## src/rtl/hazard_scoreboard_unit_if.sv

```systemverilog
// Purpose: ID/EX/MEM/WB hazard-control bundle between the pipeline and
//          hazard_scoreboard_unit.
// Ports (slave view = the hazard unit):
//   in : id_valid, id_rs1/rs2, id_use_rs1/rs2, id_rd, id_reg_we, id_long,
//        ex_rd, ex_reg_we, mem_rd, mem_reg_we, wb_valid, wb_rd, redirect
//   out: stall, if_we, flush, fwd_a, fwd_b, busy_cnt
interface hazard_scoreboard_unit_if #(
    parameter int unsigned AW = 5
);
    logic          id_valid;
    logic [AW-1:0] id_rs1;
    logic [AW-1:0] id_rs2;
    logic          id_use_rs1;
    logic          id_use_rs2;
    logic [AW-1:0] id_rd;
    logic          id_reg_we;
    logic          id_long;
    logic [AW-1:0] ex_rd;
    logic          ex_reg_we;
    logic [AW-1:0] mem_rd;
    logic          mem_reg_we;
    logic          wb_valid;
    logic [AW-1:0] wb_rd;
    logic          redirect;
    logic          stall;
    logic          if_we;
    logic          flush;
    logic [1:0]    fwd_a;
    logic [1:0]    fwd_b;
    logic [3:0]    busy_cnt;

    // Pipeline side
    modport master (
        output id_valid, id_rs1, id_rs2, id_use_rs1, id_use_rs2, id_rd,
               id_reg_we, id_long, ex_rd, ex_reg_we, mem_rd, mem_reg_we,
               wb_valid, wb_rd, redirect,
        input  stall, if_we, flush, fwd_a, fwd_b, busy_cnt
    );

    // Hazard unit side
    modport slave (
        input  id_valid, id_rs1, id_rs2, id_use_rs1, id_use_rs2, id_rd,
               id_reg_we, id_long, ex_rd, ex_reg_we, mem_rd, mem_reg_we,
               wb_valid, wb_rd, redirect,
        output stall, if_we, flush, fwd_a, fwd_b, busy_cnt
    );
endinterface

```

## src/rtl/hazard_scoreboard_unit.sv

```systemverilog
// Purpose: ID/EX hazard control: operand forwarding selects, a per-register
//          scoreboard plus in-flight counter for long (variable-latency) ops,
//          and a multi-cycle flush sequencer after a redirect.
// Ports:
//   clk  - rising-edge clock
//   rst  - asynchronous active-high reset
//   bus  - hazard_scoreboard_unit_if.slave (ID/EX/MEM/WB info in; stall,
//          if_we, flush, fwd_a/b, busy_cnt out)
module hazard_scoreboard_unit #(
    parameter int unsigned NREG      = 32,
    parameter int unsigned AW        = 5,
    parameter int unsigned MAX_OUT   = 4,
    parameter int unsigned FLUSH_CYC = 2
) (
    input  logic                     clk,
    input  logic                     rst,
    hazard_scoreboard_unit_if.slave  bus
);
    localparam int unsigned CNT_W = 4;
    localparam int unsigned FC_W  = 3;

    localparam logic [1:0] FWD_RF  = 2'b00;
    localparam logic [1:0] FWD_EX  = 2'b01;
    localparam logic [1:0] FWD_MEM = 2'b10;
    localparam logic [1:0] FWD_WB  = 2'b11;

    typedef enum logic {S_IDLE, S_FLUSH} state_e;

    state_e            state_q, state_d;
    logic [FC_W-1:0]   fcnt_q, fcnt_d;
    logic [NREG-1:0]   busy_q, busy_d;
    logic [CNT_W-1:0]  busy_cnt_q, busy_cnt_d;

    logic              stall_c;
    logic              flush_c;
    logic [1:0]        fwd_a_c;
    logic [1:0]        fwd_b_c;
    logic              issue_c;
    logic              wb_eff_c;

    // Operand select, nearest producer wins
    function automatic logic [1:0] fwd_sel(input logic use_s, input logic [AW-1:0] s);
        logic [1:0] sel;
        sel = FWD_RF;
        if (use_s && s != '0) begin
            if (bus.ex_reg_we && bus.ex_rd == s)       sel = FWD_EX;
            else if (bus.mem_reg_we && bus.mem_rd == s) sel = FWD_MEM;
            else if (bus.wb_valid && bus.wb_rd == s)    sel = FWD_WB;
        end
        return sel;
    endfunction

    // A busy register is not a hazard when its long result lands this cycle
    function automatic logic busy_hit(input logic use_s, input logic [AW-1:0] s);
        return use_s && s != '0 && busy_q[s] && !(bus.wb_valid && bus.wb_rd == s);
    endfunction

    // Hazard detection, issue and next-state computation
    always_comb begin
        logic raw;
        logic waw;
        logic cap;
        state_d    = state_q;
        fcnt_d     = fcnt_q;
        busy_d     = busy_q;
        busy_cnt_d = busy_cnt_q;

        fwd_a_c = fwd_sel(bus.id_use_rs1, bus.id_rs1);
        fwd_b_c = fwd_sel(bus.id_use_rs2, bus.id_rs2);

        raw = busy_hit(bus.id_use_rs1, bus.id_rs1) || busy_hit(bus.id_use_rs2, bus.id_rs2);
        waw = busy_hit(bus.id_reg_we, bus.id_rd);
        cap = bus.id_long && busy_cnt_q == CNT_W'(MAX_OUT) && !bus.wb_valid;

        // Redirect and flushing both suppress stall
        stall_c = bus.id_valid && (raw || waw || cap) && state_q == S_IDLE && !bus.redirect;
        flush_c = bus.redirect || state_q == S_FLUSH;
        issue_c = bus.id_valid && !stall_c && state_q == S_IDLE && !bus.redirect;

        // A writeback with nothing in flight is dropped
        wb_eff_c = bus.wb_valid && busy_cnt_q != '0;

        // Clear before set so same-register issue+retire leaves the bit at 1
        if (wb_eff_c) busy_d[bus.wb_rd] = 1'b0;
        if (issue_c && bus.id_long && bus.id_rd != '0) busy_d[bus.id_rd] = 1'b1;
        busy_d[0] = 1'b0;

        busy_cnt_d = busy_cnt_q + CNT_W'(issue_c && bus.id_long) - CNT_W'(wb_eff_c);

        // Flush sequencer: FLUSH_CYC cycles counted from the last redirect
        if (bus.redirect) begin
            fcnt_d  = FC_W'(FLUSH_CYC - 1);
            state_d = (FLUSH_CYC > 1) ? S_FLUSH : S_IDLE;
        end else if (state_q == S_FLUSH) begin
            fcnt_d = fcnt_q - FC_W'(1);
            if (fcnt_q <= FC_W'(1)) state_d = S_IDLE;
        end
    end

    // State registers
    always_ff @(posedge clk or posedge rst) begin
        if (rst) begin
            state_q    <= S_IDLE;
            fcnt_q     <= '0;
            busy_q     <= '0;
            busy_cnt_q <= '0;
        end else begin
            state_q    <= state_d;
            fcnt_q     <= fcnt_d;
            busy_q     <= busy_d;
            busy_cnt_q <= busy_cnt_d;
        end
    end

    // Outputs held at reset values while rst is high
    assign bus.stall    = stall_c && !rst;
    assign bus.if_we    = !(stall_c && !rst);
    assign bus.flush    = flush_c && !rst;
    assign bus.fwd_a    = rst ? FWD_RF : fwd_a_c;
    assign bus.fwd_b    = rst ? FWD_RF : fwd_b_c;
    assign bus.busy_cnt = busy_cnt_q;

    // A long-op writeback must always have something in flight
    wb_has_owner: assert property (@(posedge clk) disable iff (rst)
        bus.wb_valid |-> busy_cnt_q != '0);
endmodule

```

## src/flat_wrapper.sv

```systemverilog
// flat-port wrapper written by rule: the top's interface ports become plain ports
module hazard_scoreboard_unit_flat 
#(
    parameter int unsigned NREG      = 32,
    parameter int unsigned AW        = 5,
    parameter int unsigned MAX_OUT   = 4,
    parameter int unsigned FLUSH_CYC = 2
)
  (clk, rst, bus_id_valid, bus_id_rs1, bus_id_rs2, bus_id_use_rs1, bus_id_use_rs2, bus_id_rd, bus_id_reg_we, bus_id_long, bus_ex_rd, bus_ex_reg_we, bus_mem_rd, bus_mem_reg_we, bus_wb_valid, bus_wb_rd, bus_redirect, bus_stall, bus_if_we, bus_flush, bus_fwd_a, bus_fwd_b, bus_busy_cnt);
  hazard_scoreboard_unit_if #(.AW(AW)) bus_i ();
  input  logic clk;
  input  logic rst;
  input wire logic [$bits(bus_i.id_valid)-1:0] bus_id_valid;
  input wire logic [$bits(bus_i.id_rs1)-1:0] bus_id_rs1;
  input wire logic [$bits(bus_i.id_rs2)-1:0] bus_id_rs2;
  input wire logic [$bits(bus_i.id_use_rs1)-1:0] bus_id_use_rs1;
  input wire logic [$bits(bus_i.id_use_rs2)-1:0] bus_id_use_rs2;
  input wire logic [$bits(bus_i.id_rd)-1:0] bus_id_rd;
  input wire logic [$bits(bus_i.id_reg_we)-1:0] bus_id_reg_we;
  input wire logic [$bits(bus_i.id_long)-1:0] bus_id_long;
  input wire logic [$bits(bus_i.ex_rd)-1:0] bus_ex_rd;
  input wire logic [$bits(bus_i.ex_reg_we)-1:0] bus_ex_reg_we;
  input wire logic [$bits(bus_i.mem_rd)-1:0] bus_mem_rd;
  input wire logic [$bits(bus_i.mem_reg_we)-1:0] bus_mem_reg_we;
  input wire logic [$bits(bus_i.wb_valid)-1:0] bus_wb_valid;
  input wire logic [$bits(bus_i.wb_rd)-1:0] bus_wb_rd;
  input wire logic [$bits(bus_i.redirect)-1:0] bus_redirect;
  output wire logic [$bits(bus_i.stall)-1:0] bus_stall;
  output wire logic [$bits(bus_i.if_we)-1:0] bus_if_we;
  output wire logic [$bits(bus_i.flush)-1:0] bus_flush;
  output wire logic [$bits(bus_i.fwd_a)-1:0] bus_fwd_a;
  output wire logic [$bits(bus_i.fwd_b)-1:0] bus_fwd_b;
  output wire logic [$bits(bus_i.busy_cnt)-1:0] bus_busy_cnt;
  assign bus_i.id_valid = bus_id_valid;
  assign bus_i.id_rs1 = bus_id_rs1;
  assign bus_i.id_rs2 = bus_id_rs2;
  assign bus_i.id_use_rs1 = bus_id_use_rs1;
  assign bus_i.id_use_rs2 = bus_id_use_rs2;
  assign bus_i.id_rd = bus_id_rd;
  assign bus_i.id_reg_we = bus_id_reg_we;
  assign bus_i.id_long = bus_id_long;
  assign bus_i.ex_rd = bus_ex_rd;
  assign bus_i.ex_reg_we = bus_ex_reg_we;
  assign bus_i.mem_rd = bus_mem_rd;
  assign bus_i.mem_reg_we = bus_mem_reg_we;
  assign bus_i.wb_valid = bus_wb_valid;
  assign bus_i.wb_rd = bus_wb_rd;
  assign bus_i.redirect = bus_redirect;
  assign bus_stall = bus_i.stall;
  assign bus_if_we = bus_i.if_we;
  assign bus_flush = bus_i.flush;
  assign bus_fwd_a = bus_i.fwd_a;
  assign bus_fwd_b = bus_i.fwd_b;
  assign bus_busy_cnt = bus_i.busy_cnt;
  hazard_scoreboard_unit #(.NREG(NREG), .AW(AW), .MAX_OUT(MAX_OUT), .FLUSH_CYC(FLUSH_CYC)) u_core (.clk(clk), .rst(rst), .bus(bus_i));
endmodule
```

## config.mk

```make
export PLATFORM = asap7
export DESIGN_NAME = hazard_scoreboard_unit_flat
export DESIGN_NICKNAME = d
export VERILOG_FILES = /design/src/rtl/hazard_scoreboard_unit_if.sv /design/src/rtl/hazard_scoreboard_unit.sv /design/src/flat_wrapper.sv
export SDC_FILE = /design/constraint.sdc
export NUM_CORES = 1
export LEC_CHECK = 0
export ABC_AREA = 0
export BUFFER_PORTS_ARGS = -buffer_cell BUFx2_ASAP7_75t_R
export CAP_MARGIN = 20
export CELL_PAD_IN_SITES_DETAIL_PLACEMENT = 1
export CELL_PAD_IN_SITES_GLOBAL_PLACEMENT = 2
export CORE_UTILIZATION = 40
export CORNER = BC
export DETAILED_ROUTE_END_ITERATION = 6
export PLACE_DENSITY_LB_ADDON = 0.05
export SLEW_MARGIN = 20
export SYNTH_ARGS = -nofsm -noshare
export SYNTH_HDL_FRONTEND = slang
export SYNTH_SLANG_ARGS = --single-unit
export TNS_END_PERCENT = 30
```

## constraint.sdc

```tcl
# times in ps, capacitances in fF
create_clock -name clk -period 825 [get_ports clk]
set_clock_uncertainty 15 [all_clocks]
set_input_delay 123.75 -clock clk [delete_from_list [all_inputs] [get_ports clk]]
set_output_delay 123.75 -clock clk [all_outputs]
set_load 2 [all_outputs]
```

* After elaboration in Yosys (flattened, before gate mapping)
Index checks and enable logic that the tools add are counted.
** Storage, ports and cells
- Register bits after elaboration :: 39
** Operators by class
- Multiplexer cells :: 27
- Bitwise operators :: 4
- Add/subtract/negate cells :: 3
- Equal/unequal tests :: 8
- Reductions and logical operators :: 48
- $lt $le $gt $ge :: 7
** Operators by type and width (count)
- 2-to-1 mux 32 bit :: 2
- equality test 5 bit :: 7
- AND 32 bit :: 1
- NOT 32 bit :: 1
- bitwise OR 32 bit :: 1
- logical AND 1 bit :: 31
- < comparator 5 x 6 -> 1 bit (second input constant) :: 4
- 2-to-1 mux 2 bit :: 10
- binary-select mux 1 bit (select 5 bit) :: 3
- nonzero test 5 bit :: 3
- demux 1 bit (select 5 bit) :: 2
- greater-or-equal comparator 5 x 1 -> 1 bit (second input constant) :: 2
- logical NOT 1 bit :: 8
- 2-to-1 mux 1 bit :: 8
- 2-to-1 mux 3 bit :: 2
- adder 4 x 1 -> 4 bit :: 1
- equality test 4 x 3 -> 1 bit (second input constant) :: 1
- logical OR 1 bit :: 4
- nonzero test 4 bit :: 1
- subtractor 4 x 1 -> 4 bit :: 1
- less-or-equal comparator 3 x 1 -> 1 bit (second input constant) :: 1
- subtractor 3 x 1 -> 3 bit (second input constant) :: 1
- nonzero test 2 bit :: 1
- NOT 1 bit :: 1

* Depth between registers and ports, before layout
Gate-level depths: netlist (run 1).
- Depth in word-level cells :: 17
- Gate-level depth with buffers :: 13

* Worst setup path before layout (run 1)
OpenSTA, ideal clock, no wires.
- Path kind :: input to output
- Start point :: input bus_id_rs2[0]
- End point :: output bus_stall
- Buffers on the path :: 2
- Arrival time :: 323.9 ps
- Stages :: 11
- Slack :: 362.3 ps
- Cell sequence :: BUFx6f BUFx6f AND2x2 AO21x1 AOI221x1 AO221x1 AND3x1 AOI211x1 OA21x2 OR5x2 INVx2
** On the way
- Longest elaborated chain between the ends :: 11
- Elaborated cells on any way between the ends :: 16
- Those cells by class :: 1 x eq/ne; 2 x mux; 13 x reduce/logical
** RTL lines
- start: declaration :: line flat_wrapper.sv:15 : input wire logic [$bits(bus_i.id_rs2)-1:0] bus_id_rs2;
- binary-select mux 1 bit (select 5 bit) (tied with other cells) :: line hazard_scoreboard_unit.sv:55 : return use_s && s != '0 && busy_q[s] && !(bus.wb_valid && bus.wb_rd == s);
- 2-to-1 mux 1 bit (not written as such) / logical AND 1 bit (equally long branches) :: line hazard_scoreboard_unit.sv:55
- logical AND 1 bit / logical NOT 1 bit (equally long branches) :: line hazard_scoreboard_unit.sv:55
- logical AND 1 bit (*) :: line hazard_scoreboard_unit.sv:55
- logical OR 1 bit (*) :: line hazard_scoreboard_unit.sv:71 : raw = busy_hit(bus.id_use_rs1, bus.id_rs1) || busy_hit(bus.id_use_rs2, bus.id_rs2);
- logical OR 1 bit (*) (2 in series) :: line hazard_scoreboard_unit.sv:76 : stall_c = bus.id_valid && (raw || waw || cap) && state_q == S_IDLE && !bus.redirect;
- logical AND 1 bit (*) (3 in series) :: line hazard_scoreboard_unit.sv:76
- logical AND 1 bit (*) :: line hazard_scoreboard_unit.sv:116 : assign bus.stall = stall_c && !rst;
- end: declaration :: line flat_wrapper.sv:28 : output wire logic [$bits(bus_i.stall)-1:0] bus_stall;
Mark *: on every way between the ends. The rest lies on a longest branch, timed or not. The select of a mux whose other input is x is not followed.

* Final worst setup path (run 1)
- Start point :: input bus_id_rd[1]
- End point :: output bus_stall
** On the way
- Longest elaborated chain between the ends :: 10
- Elaborated cells on any way between the ends :: 15
- Those cells by class :: 1 x eq/ne; 2 x mux; 12 x reduce/logical
** RTL lines
- start: declaration :: line flat_wrapper.sv:18 : input wire logic [$bits(bus_i.id_rd)-1:0] bus_id_rd;
- binary-select mux 1 bit (select 5 bit) (tied with other cells) :: line hazard_scoreboard_unit.sv:55
- 2-to-1 mux 1 bit (not written as such) / logical AND 1 bit (equally long branches) :: line hazard_scoreboard_unit.sv:55
- logical AND 1 bit / logical NOT 1 bit (equally long branches) :: line hazard_scoreboard_unit.sv:55
- logical AND 1 bit (*) :: line hazard_scoreboard_unit.sv:55
- logical OR 1 bit (*) (2 in series) :: line hazard_scoreboard_unit.sv:76
- logical AND 1 bit (*) (3 in series) :: line hazard_scoreboard_unit.sv:76
- logical AND 1 bit (*) :: line hazard_scoreboard_unit.sv:116
Marks and branches as above.

==> out/qor.tcl, run 1 <==
set qor(hp-class) {reg -> reg}
set qor(postCtsSetupBuffers) 0
set qor(worstPathRequired_ps) 686
set qor(wirelength_routed_um) 1620
set qor(clk_transition_reported_paths_ps) 18
set qor(reg2reg_slack_ps) 504
set qor(rsz0062_at_grt) {false}
set qor(total_power_mw) 0.340
set qor(gate_count_after_technology_mapping) 456
set qor(maximum_operating_frequency_ghz) 1.92
set qor(share_comb_of_total_power) 0.453
set qor(timing.critical_path.cells) {BUFx2 -> INVx2 -> NAND2x1 -> AND4x1 -> OR5x1 -> OA211x2 -> AOI211x1 -> OA21x2 -> OR5x2 -> INVx2 -> BUFx2}
set qor(drc) 0
set qor(number_of_buffers_inserted_during_clock_tree_synthesis) 5
set qor(critPathKind) {in -> out}
set qor(cts_max_level) 2
set qor(switchingPower_mw) 0.135
set qor(cts_resized) 0
set qor(dieArea_um2) 190
set qor(floorplan.die.height_um) 13.8
set qor(clock_tree_from_tritoncts) {built}
set qor(grt_usage) 0.103
set qor(residual_overflow_from_global_routing) 0
set qor(report.final.hold_viol_count) 0
set qor(min_from) {u_core.busy_q[2]}
set qor(die_width_um) 13.8
set qor(io_buffer_count) 51
set qor(layout_worst_path_cycle_share) 0.632
set qor(drt-vias-per-instance) 7.51
set qor(synthXorXnorAreaFrac) 0.0807
set qor(critical_path_arrival_ps) 383
set qor(syn_area_um2) 55.6
set qor(design.final.nets) 568
set qor(regToRegStartpoint) {u_core.busy_q[21]}
set qor(worst_case_reg_to_reg_path_depth) 11
set qor(peakVddDrop_mv) 1.25
set qor(firstDrtPassIters) 4
set qor(startpoint_types) {primary input}
set qor(cts_hold_buffers) 0
set qor(first_global_vias) 4284
set qor(max_cap_violations) 0
set qor(layout-drive-gt1-share) 0.342
set qor(final-max-slew-violation-count) 0
set qor(report.final.setup_viol) 0
set qor(clock_tree.root_cell) {BUFx4_ASAP7_75t_R}
set qor(syn-mean-instance-area_um2) 0.122
set qor(totalNegativeSetupSlack_ps) 0
set qor(core_region_area_um2) 136
set qor(initial_utilization) 0.409
set qor(p_int_mw) 0.205
set qor(power.static_leakage_nw) 33.5
set qor(seqPwrFrac) 0.394
set qor(cpPeakStageDelay_ps) 45
set qor(clk-insertion-delay-late_ps) 46
set qor(detailedPlacementHpwl_um) 1250
set qor(post-synth-top-area-fraction) 0.266
set qor(min_path_cells) 2
set qor(critPathSlowestCell) {BUFx2_ASAP7_75t_R}
set qor(endpoint_kind) {output port}
set qor(yosysUniqueCellTypes) 39
set qor(hold_critical_path_endpoint) {u_core.busy_q[2]}
set qor(ant_nets) 0
set qor(worst_pin_slew_ps) 124
set qor(grt_pass1_wl_um) 2420
set qor(timing.critical_path.fanout_max) 29
set qor(adder_cell_area_share_of_the_yosys_netlist) 0.00367
set qor(drt-initial-drc-count) 113
set qor(status) {finished clean}
set qor(power.share.switching) 0.398
set qor(cts_num_sinks) 39
set qor(clock_path_buffers) 2
set qor(core.rowCount) 43
set qor(power_per_cell_area_nw_per_um2) 5490
set qor(relSlewSlack) 0.613
set qor(synth_largest_area_cell) {DFFASRHQNx1_ASAP7_75t_R}
set qor(layout_min_cycle_time_ps) 522
set qor(grt_max_degree) 30
set qor(antenna-diode-count) 0
set qor(synth_comb_area_leader) {compound AO/OA/AOI/OAI gates}
set qor(global_placement_routability_congestion) 0.594
set qor(synthToLayoutAreaGrowth_pct) 11.2
set qor(seq_area_frac_synth) 0.266
set qor(synth_area_leaders) {DFFASRHQNx1_ASAP7_75t_R (27%), AO21x1_ASAP7_75t_R (7.9%), XNOR2x2_ASAP7_75t_R (6.6%)}
set qor(worstReg2RegEnd) {u_core.bus.busy_cnt[2]}
set qor(floorplan.io_pins) 52
set qor(clock_power_share) 0.153
set qor(post_synth_and_or_nand_nor_area_fraction) 0.256
set qor(ys_seq_elements) 39
set qor(synth-warning-count) 1
set qor(detail_route.wl_per_cell_um) 2.64
set qor(share_of_the_synthesized_area_in_compound_gates_ao_oa_aoi_oai) 0.301
set qor(route.vias.total) 4604
==> critical path: cells and delay by family <==
family,cells,cell delay [ps]
buffers and inverters,4,96
AND/OR/NAND/NOR,4,95
AO/OA/AOI/OAI,3,57
==> Yosys cell counts <==
master / instances
AO22x1_ASAP7_75t_R: 2
NAND2x1_ASAP7_75t_R: 40
OR5x1_ASAP7_75t_R: 3
OA211x2_ASAP7_75t_R: 28
TIEHIx1_ASAP7_75t_R: 1
DFFASRHQNx1_ASAP7_75t_R: 39
AOI211x1_ASAP7_75t_R: 2
AND2x2_ASAP7_75t_R: 30
AOI22x1_ASAP7_75t_R: 3
AOI221x1_ASAP7_75t_R: 3
OA222x2_ASAP7_75t_R: 2
INVx1_ASAP7_75t_R: 48
BUFx3_ASAP7_75t_R: 2
OAI21x1_ASAP7_75t_R: 4
AOI21x1_ASAP7_75t_R: 29
OR3x1_ASAP7_75t_R: 9
XOR2x2_ASAP7_75t_R: 5
AND5x1_ASAP7_75t_R: 1
OR2x2_ASAP7_75t_R: 4
INVx2_ASAP7_75t_R: 6
BUFx2_ASAP7_75t_R: 15
BUFx4f_ASAP7_75t_R: 2
AND3x2_ASAP7_75t_R: 1
AO222x2_ASAP7_75t_R: 1
AND3x4_ASAP7_75t_R: 2
AND4x1_ASAP7_75t_R: 12
AO32x1_ASAP7_75t_R: 8
OR5x2_ASAP7_75t_R: 1
XNOR2x2_ASAP7_75t_R: 23
AO221x1_ASAP7_75t_R: 1
NOR2x1_ASAP7_75t_R: 13
OA21x2_ASAP7_75t_R: 16
FAx1_ASAP7_75t_R: 1
OR4x1_ASAP7_75t_R: 6
AND3x1_ASAP7_75t_R: 33
OAI22x1_ASAP7_75t_R: 1
BUFx6f_ASAP7_75t_R: 8
OA31x2_ASAP7_75t_R: 1
AO21x1_ASAP7_75t_R: 50
==> layout by cell type (no fill, tap or decap), drive strengths merged <==
master	instances
AOI21	29
OA211	28
AO21	50
OAI21	4
AND2	30
OR3	9
OR5	4
XNOR2	23
OR4	6
NOR2	13
OR2	4
AO222	1
AND4	12
AOI221	3
OA31	1
OAI22	1
AND5	1
AOI211	2
DFFASRHQN	39
NAND2	40
AO221	1
AO22	2
INV	56
BUF	58
FA	1
XOR2	5
OA21	16
AOI22	3
AND3	36
TIEHI	39
AO32	8
OA222	2
==> area by class of cell <==
class                           count  area, um2
Clock buffer                        6      0.744
Sequential cell                    39       14.8
Clock inverter                      2      0.175
Tie cell                           39       1.71
Fill cell                         954       74.2
Inverter                           54       2.45
Multi-Input combinational cell    335       35.7
Tap cell                           86       2.51
Timing Repair Buffer               52       3.81
==> registers in the layout, indices dropped and copies added (netlist names) <==
register             cells
u_core.state_q           1
u_core.bus.busy_cnt      4
u_core.busy_q           31
u_core.fcnt_q            3
==> layer usage <==
metal	track usage	part of all wire	wire length (um)
M2	0.245	0.42	677
M3	0.213	0.50	810
M4	0.0201	0.061	98
M5	0.0205	0.020	32
M6	0	0	0
M7	0	0	0
==> power by group through the flow <==
stage,combinational (mW),clock (mW),sequential (mW)
after floorplan,0.135,0,0.127
after global placement,0.152,0,0.135
after detailed placement,0.153,0,0.135
after CTS,0.154,0.0523,0.133
after global routing,0.161,0.0543,0.135
final,0.154,0.0520,0.134
==> worst max path at each step <==
stage | startpoint | to | slack, ps
2_1_floorplan | bus_id_rs2[0] | bus_stall | 362
3_3_place_gp | bus_id_rs2[0] | bus_stall | 311
3_5_place_dp | bus_id_rs2[0] | bus_stall | 309
4_1_cts | bus_id_rs2[0] | bus_stall | 308
5_1_grt | bus_id_rd[1] | bus_stall | 297
6_report | bus_id_rd[1] | bus_stall | 303
==> stage by stage <==
stage                     std cells  hold slack [ps]  instance area, um2  worst slack, ps  utilization
final                           613             34.7                61.8              303        0.455
after CTS                       613             35.0                61.8              308        0.455
after global routing            613             36.1                61.8              297        0.455
after global placement          605             34.1                60.9              311        0.448
after detailed placement        605             34.9                60.9              309        0.448
after floorplan                 494             32.9                57.3              362            -
==> logic make-up after synthesis <==
| kind of cell | count (synthesis) |
|---|---|
| AO/OA/AOI/OAI | 151 |
| buffers and inverters | 81 |
| AND/OR/NAND/NOR | 155 |
| adder cells (fa/ha/maj) | 1 |
| other | 1 |
| flip-flops | 39 |
| XOR/XNOR | 28 |
(Power assumes the default switching activity.)
==> inputs of run 2 (changes only) <==
CORE_UTILIZATION = 38   (was 40)
clock period = 530 ps   (was 825 ps; I/O delays follow)
==> out/qor.tcl, run 2 (same netlist as run 1, synthesis figures left out) <==
set qor(status) {finished clean} ;# unchanged
set qor(peakVddDrop_mv) 1.76 ;# was 1.25 mV
set qor(critPathSlowestCell) {OR5x2_ASAP7_75t_R} ;# was BUFx2_ASAP7_75t_R
set qor(clock_tree.root_cell) {BUFx4_ASAP7_75t_R} ;# unchanged
set qor(final_critical_path_setup_slack_ps) 97.2 ;# was 303 ps
set qor(worst_pin_slew_ps) 126 ;# was 124 ps
set qor(ant_nets) 0 ;# unchanged
set qor(layout-drive-gt1-share) 0.342 ;# unchanged
set qor(antenna-diode-count) 0 ;# unchanged
set qor(largest-register) {u_core.busy_q} ;# unchanged
set qor(report.final.setup_viol) 0 ;# unchanged
set qor(m4_routed_length_um) 137 ;# was 98 um
set qor(worstPathRequired_ps) 436 ;# was 686 ps
set qor(die_width_um) 14.1 ;# was 13.8 um
set qor(residual_overflow_from_global_routing) 0 ;# unchanged
set qor(cp_num_buf_inv) 4 ;# unchanged
set qor(total_power_mw) 0.523 ;# was 0.340 mW
set qor(relSlewSlack) 0.608 ;# was 0.613
set qor(layout_worst_path_cycle_share) 0.817
set qor(detailroute.wirelength.m3_um) 812 ;# was 810 um
set qor(global_placement_routability_congestion) 0.583 ;# was 0.594
set qor(grt_max_degree) 30 ;# unchanged
set qor(most-common-layout-cells) {BUFx2_ASAP7_75t_R (51), AO21x1_ASAP7_75t_R (50), INVx1_ASAP7_75t_R (48)} ;# unchanged
set qor(timing.critical_path.fanout_max) 26 ;# was 29
set qor(synthToLayoutAreaGrowth_pct) 11.2 ;# unchanged
set qor(power.static_leakage_nw) 33.4 ;# was 33.5 nW
set qor(drt-initial-drc-count) 108 ;# was 113
set qor(top_layer) {M5} ;# unchanged
set qor(layout_min_cycle_time_ps) 433
set qor(dp_cells) 607 ;# was 605
set qor(clk_transition_reported_paths_ps) 20 ;# was 18 ps
set qor(final-max-slew-violation-count) 0 ;# unchanged
set qor(most_common_cell_after_layout_fill_and_taps_aside) {BUFx2_ASAP7_75t_R} ;# unchanged
set qor(max_cap_violations) 0 ;# unchanged
set qor(startpoint_types) {primary input} ;# unchanged
set qor(totalNegativeSetupSlack_ps) 0 ;# unchanged
set qor(firstDrtPassIters) 3 ;# was 4
set qor(maximum_operating_frequency_ghz) 2.31
set qor(timing.critical_path.cells) {BUFx2 -> INVx2 -> AND3x1 -> OA31x2 -> AO221x1 -> AND3x1 -> AOI211x1 -> OA21x2 -> OR5x2 -> INVx2 -> BUFx2} ;# was BUFx2 -> INVx2 -> NAND2x1 -> AND4x1 -> OR5x1 -> OA211x2 -> AOI211x1 -> OA21x2 -> OR5x2 -> INVx2 -> BUFx2
set qor(hp-class) {reg -> reg} ;# unchanged
set qor(finish.cell_count_without_fillers) 615 ;# was 613
set qor(detail_route.wl_per_cell_um) 2.66 ;# was 2.64 um
set qor(clock_path_buffers) 2 ;# unchanged
set qor(cpPeakStageDelay_ps) 40 ;# was 45 ps
set qor(clock_tree_from_tritoncts) {built} ;# unchanged
set qor(clk-insertion-delay-late_ps) 45 ;# was 46 ps
set qor(design.final.nets) 568 ;# unchanged
set qor(report.final.hold_viol_count) 0 ;# unchanged
set qor(grt_usage) 0.103 ;# about the same
set qor(postLayoutCoreUtil) 0.432 ;# was 0.455
set qor(route.vias.total) 4611 ;# was 4604
set qor(endpoint_kind) {output port} ;# unchanged
set qor(wirelength_routed_um) 1640 ;# was 1620 um
set qor(dieArea_um2) 199 ;# was 190 um2
set qor(kind_of_cell_with_the_highest_combined_delay_on_the_critical_path) {buffers and inverters} ;# unchanged
set qor(cts_max_level) 2 ;# unchanged
set qor(power_per_cell_area_nw_per_um2) 8460 ;# was 5490 nW/um2
set qor(initial_utilization) 0.389 ;# was 0.409
set qor(routedLengthm2_um) 663 ;# was 677 um
set qor(first_global_vias) 4342 ;# was 4284
set qor(floorplan.die.height_um) 14.1 ;# was 13.8 um
set qor(postCtsSetupBuffers) 0 ;# unchanged
set qor(placed_cell_area_um2) 61.0 ;# was 60.9 um2
set qor(floorplan.io_pins) 52 ;# unchanged
set qor(detailedPlacementHpwl_um) 1270 ;# was 1250 um
set qor(post_route_standard_cell_area_excluding_fillers_um2) 61.8 ;# unchanged
set qor(critical_path_arrival_ps) 338 ;# was 383 ps
set qor(largest_register_ffs) 31 ;# unchanged
set qor(rsz0062_at_grt) {false} ;# unchanged
set qor(io_buffer_count) 51 ;# unchanged
set qor(pre_cts_slack_ps) 100 ;# was 309 ps
set qor(drc) 0 ;# unchanged
set qor(grt_pass1_wl_um) 2480 ;# was 2420 um
set qor(cts_resized) 0 ;# unchanged
set qor(cts_num_sinks) 39 ;# unchanged
set qor(cts_hold_buffers) 0 ;# unchanged
set qor(number_of_buffers_inserted_during_clock_tree_synthesis) 5 ;# unchanged
set qor(core_region_area_um2) 143 ;# was 136 um2
set qor(core.rowCount) 44 ;# was 43
set qor(drt-vias-per-instance) 7.50 ;# was 7.51
set qor(critPathKind) {in -> out} ;# unchanged
set qor(final.hold.worst_slack_ps) 34.5 ;# was 34.7 ps
==> run 2: changes by cell type in the layout (fill, tap and decap cells not counted) <==
cell,before,now
BUFx12_ASAP7_75t_R,1,0
BUFx8_ASAP7_75t_R,0,1
==> run 2: worst reg2reg max path, stage delays in order (launching register included) <==
cell and delay, ps:
DFFASRHQNx1_ASAP7_75t_R 60, NOR2x1_ASAP7_75t_R 15, AO21x1_ASAP7_75t_R 18, AO32x1_ASAP7_75t_R 23
OR5x1_ASAP7_75t_R 28, OA211x2_ASAP7_75t_R 24, AOI211x1_ASAP7_75t_R 22, AND2x2_ASAP7_75t_R 27
NAND2x1_ASAP7_75t_R 11, FAx1_ASAP7_75t_R 18, XNOR2x2_ASAP7_75t_R 28, XNOR2x2_ASAP7_75t_R 20
==> run 2: area by class of cell <==
type / count / area (um2)
sequential: 39 / 14.8
clock buffer: 6 / 0.685
clock inverter: 2 / 0.175
timing repair buffer: 52 / 3.81
tap: 88 / 2.57
fill: 995 / 81.2
tie: 39 / 1.71
inverter: 54 / 2.45
multi-input combinational: 335 / 35.7
==> run 2: worst paths after layout <==
| path | to | start | cells past startpoint | slack (ps) |
|---|---|---|---|---|
| min in group asynchronous | u_core.busy_q[8] | rst | 2 | 51 |
| max reg2reg | u_core.bus.busy_cnt[2] | u_core.busy_q[21] | 11 | 207 |
| max in group asynchronous | u_core.busy_q[14] | rst | 3 | 378 |
| min reg2reg | u_core.busy_q[30] | u_core.busy_q[30] | 2 | 34 |
| min | u_core.busy_q[30] | u_core.busy_q[30] | 2 | 34 |
| max | bus_stall | bus_id_rs2[0] | 11 | 97 |
==> run 2: per-layer routing <==
layer,vias to the layer above,track usage
M3,278,0.212
M7,-,0
M5,0,0.0180
M4,16,0.0235
M2,2616,0.243
M1,1701,-
M6,0,0
==> run 2: power by group <==
| part | leakage (nW) | switching, mW | internal (mW) |
|---|---|---|---|
| clock network | 0.663 | 0.0421 | 0.0337 |
| logic | 28.3 | 0.109 | 0.130 |
| registers | 4.53 | 0.0581 | 0.150 |
==> inputs of run 3 (changes only) <==
CORE_UTILIZATION = 35   (was 38)
clock period = 395 ps   (was 530 ps; I/O delays follow)
==> out/qor.tcl, run 3 (same netlist as run 1, synthesis figures left out) <==
set qor(status) {finished clean} ;# unchanged
set qor(rsz0062_at_grt) {false} ;# unchanged
set qor(clock_tree.root_cell) {BUFx4_ASAP7_75t_R} ;# unchanged
set qor(die_width_um) 14.6 ;# was 14.1 um
set qor(most-common-layout-cells) {BUFx2_ASAP7_75t_R (51), AO21x1_ASAP7_75t_R (50), INVx1_ASAP7_75t_R (48)} ;# unchanged
set qor(hold_critical_path_endpoint) {u_core.fcnt_q[0]} ;# was u_core.busy_q[30]
set qor(number_of_buffers_inserted_during_clock_tree_synthesis) 5 ;# unchanged
set qor(layout_min_cycle_time_ps) 382
set qor(report.final.hold_viol_count) 0 ;# unchanged
set qor(timing.critical_path.cells) {AND2x2 -> AO21x1 -> AOI221x1 -> AO221x1 -> AND3x1 -> AOI211x1 -> OA21x2 -> OR5x2 -> INVx2 -> BUFx2} ;# was BUFx2 -> INVx2 -> AND3x1 -> OA31x2 -> AO221x1 -> AND3x1 -> AOI211x1 -> OA21x2 -> OR5x2 -> INVx2 -> BUFx2
set qor(relSlewSlack) 0.595 ;# was 0.608
set qor(power.static_leakage_nw) 34.2 ;# was 33.4 nW
set qor(layout-drive-gt1-share) 0.355 ;# was 0.342
set qor(detailroute.wirelength.m3_um) 851 ;# was 812 um
set qor(clock_tree_from_tritoncts) {built} ;# unchanged
set qor(min_path_cells) 3 ;# was 2
set qor(final-max-slew-violation-count) 0 ;# unchanged
set qor(worstReg2RegEnd) {u_core.bus.busy_cnt[2]} ;# unchanged
set qor(hp-class) {in -> reg} ;# was reg -> reg
set qor(max_cap_violations) 0 ;# unchanged
set qor(ant_nets) 0 ;# unchanged
set qor(cpPeakStageDelay_ps) 59 ;# was 40 ps
set qor(detail_route.wl_per_cell_um) 2.68 ;# was 2.66 um
set qor(initial_utilization) 0.357 ;# was 0.389
set qor(core_region_area_um2) 156 ;# was 143 um2
set qor(route.vias.total) 4560 ;# was 4611
set qor(design.final.nets) 579 ;# was 568
set qor(kind_of_cell_with_the_highest_combined_delay_on_the_critical_path) {compound AO/OA/AOI/OAI gates} ;# was buffers and inverters
set qor(critPathSlowestCell) {DFFASRHQNx1_ASAP7_75t_R} ;# was OR5x2_ASAP7_75t_R
set qor(floorplan.io_pins) 52 ;# unchanged
set qor(largest_register_ffs) 31 ;# unchanged
set qor(io_buffer_count) 51 ;# unchanged
set qor(reg2reg_slack_ps) 72 ;# was 207 ps
set qor(grt_max_degree) 25 ;# was 30
set qor(layout_worst_path_cycle_share) 0.967
set qor(drc) 0 ;# unchanged
set qor(worst_case_reg_to_reg_path_depth) 11 ;# unchanged
set qor(clk_transition_reported_paths_ps) 20 ;# about the same
set qor(core.rowCount) 46 ;# was 44
set qor(totalNegativeSetupSlack_ps) 0 ;# unchanged
set qor(m4_routed_length_um) 90 ;# was 137 um
set qor(regToRegStartpoint) {u_core.busy_q[11]} ;# was u_core.busy_q[21]
set qor(clk-insertion-delay-late_ps) 45 ;# about the same
set qor(worst_pin_slew_ps) 130 ;# was 126 ps
set qor(wirelength_routed_um) 1690 ;# was 1640 um
set qor(clock_path_buffers) 2 ;# unchanged
set qor(peakVddDrop_mv) 2.23 ;# was 1.76 mV
set qor(firstDrtPassIters) 4 ;# was 3
set qor(dieArea_um2) 213 ;# was 199 um2
set qor(synthToLayoutAreaGrowth_pct) 13.5 ;# was 11.2%
set qor(grt_pass1_wl_um) 2490 ;# was 2480 um
set qor(drt-initial-drc-count) 86 ;# was 108
set qor(power_per_cell_area_nw_per_um2) 11100 ;# was 8460 nW/um2
set qor(residual_overflow_from_global_routing) 0 ;# unchanged
set qor(cts_resized) 0 ;# unchanged
set qor(filler_cell_count) 1037 ;# was 995
set qor(endpoint_kind) {output port} ;# unchanged
set qor(maximum_operating_frequency_ghz) 2.62
set qor(report.final.setup_viol) 0 ;# unchanged
set qor(min_from) {bus_redirect} ;# was u_core.busy_q[30]
set qor(critical_path_arrival_ps) 308 ;# was 338 ps
set qor(global_placement_routability_congestion) 0.573 ;# was 0.583
set qor(first_global_vias) 4304 ;# was 4342
set qor(antenna-diode-count) 0 ;# unchanged
set qor(grt_usage) 0.0966 ;# was 0.103
set qor(postCtsSetupBuffers) 0 ;# unchanged
set qor(drt-vias-per-instance) 7.24 ;# was 7.50
set qor(cp_num_buf_inv) 2 ;# was 4
set qor(cts_max_level) 2 ;# unchanged
set qor(timing.critical_path.fanout_max) 4 ;# was 26
set qor(total_power_mw) 0.699 ;# was 0.523 mW
set qor(cts_num_sinks) 39 ;# unchanged
set qor(worstPathRequired_ps) 321 ;# was 436 ps
set qor(largest-register) {u_core.busy_q} ;# unchanged
set qor(detailedPlacementHpwl_um) 1330 ;# was 1270 um
set qor(crit_cells) 10 ;# was 11
set qor(floorplan.die.height_um) 14.6 ;# was 14.1 um
set qor(cts_hold_buffers) 0 ;# unchanged
set qor(startpoint_types) {flip-flop} ;# was primary input
set qor(most_common_cell_after_layout_fill_and_taps_aside) {BUFx2_ASAP7_75t_R} ;# unchanged
set qor(routedLengthm2_um) 717 ;# was 663 um
set qor(critPathKind) {reg -> out} ;# was in -> out
==> run 3: cell count changes in the layout (fill, tap and decap cells not counted) <==
cell	previous run	this run
BUFx3_ASAP7_75t_R	1	11
BUFx6f_ASAP7_75t_R	0	1
BUFx8_ASAP7_75t_R	1	0
CKINVDCx5p33_ASAP7_75t_R	0	1
INVx4_ASAP7_75t_R	0	1
INVx5_ASAP7_75t_R	1	0
==> run 3: final cells by class <==
class	count	area, um2	area share
Timing Repair Buffer	63	4.83	0.0765
Multi-Input combinational cell	335	35.7	0.565
Clock inverter	3	0.481	0.00762
Tie cell	39	1.71	0.0270
Sequential cell	39	14.8	0.234
Tap cell	92	2.68	0.0425
Inverter	54	2.45	0.0388
Clock buffer	5	0.510	0.00809
==> run 3: power by group <==
group,switching [mW],leakage [nW],internal [mW],total [mW]
clock,0.0585,0.589,0.0358,0.0943
combinational,0.148,29.0,0.178,0.325
sequential,0.0785,4.53,0.201,0.280
total,0.285,34.2,0.415,0.699
==> run 3: per-stage QoR <==
stage / hold slack, ps / setup slack [ps] / util / instances / area [um2]
6_report: 19.3 / 13.2 / 0.406 / 630 / 63.1
5_1_grt: 19.0 / 2.40 / 0.406 / 630 / 63.1
4_1_cts: 17.8 / 12.0 / 0.406 / 630 / 63.1
3_5_place_dp: 34.6 / 23.6 / 0.399 / 622 / 62.1
3_3_place_gp: 34.0 / 26.7 / 0.399 / 622 / 62.1
2_1_floorplan: 32.9 / 61.3 / - / 494 / 57.3
==> run 3: worst min-delay path, cell delays in order <==
cell and delay, ps:
BUFx2_ASAP7_75t_R 12, INVx1_ASAP7_75t_R 13, NAND2x1_ASAP7_75t_R 8
==> run 3: per-layer routing <==
layer,global-route usage,part of all wire
M2,0.221,0.42
M3,0.203,0.50
M4,0.0219,0.053
M5,0.0195,0.018
M6,0,0
M7,0,0
==> run 3: how the worst max path moves through the flow <==
| stage | from | to |
|---|---|---|
| global placement | bus_id_rd[1] | bus_stall |
| detailed placement | bus_id_rd[1] | u_core.bus.busy_cnt[2] |
| floorplan | bus_id_rs2[0] | bus_stall |
| global route | u_core.busy_q[15] | bus_stall |
| finish | u_core.busy_q[15] | bus_stall |
| CTS | u_core.busy_q[15] | bus_stall |
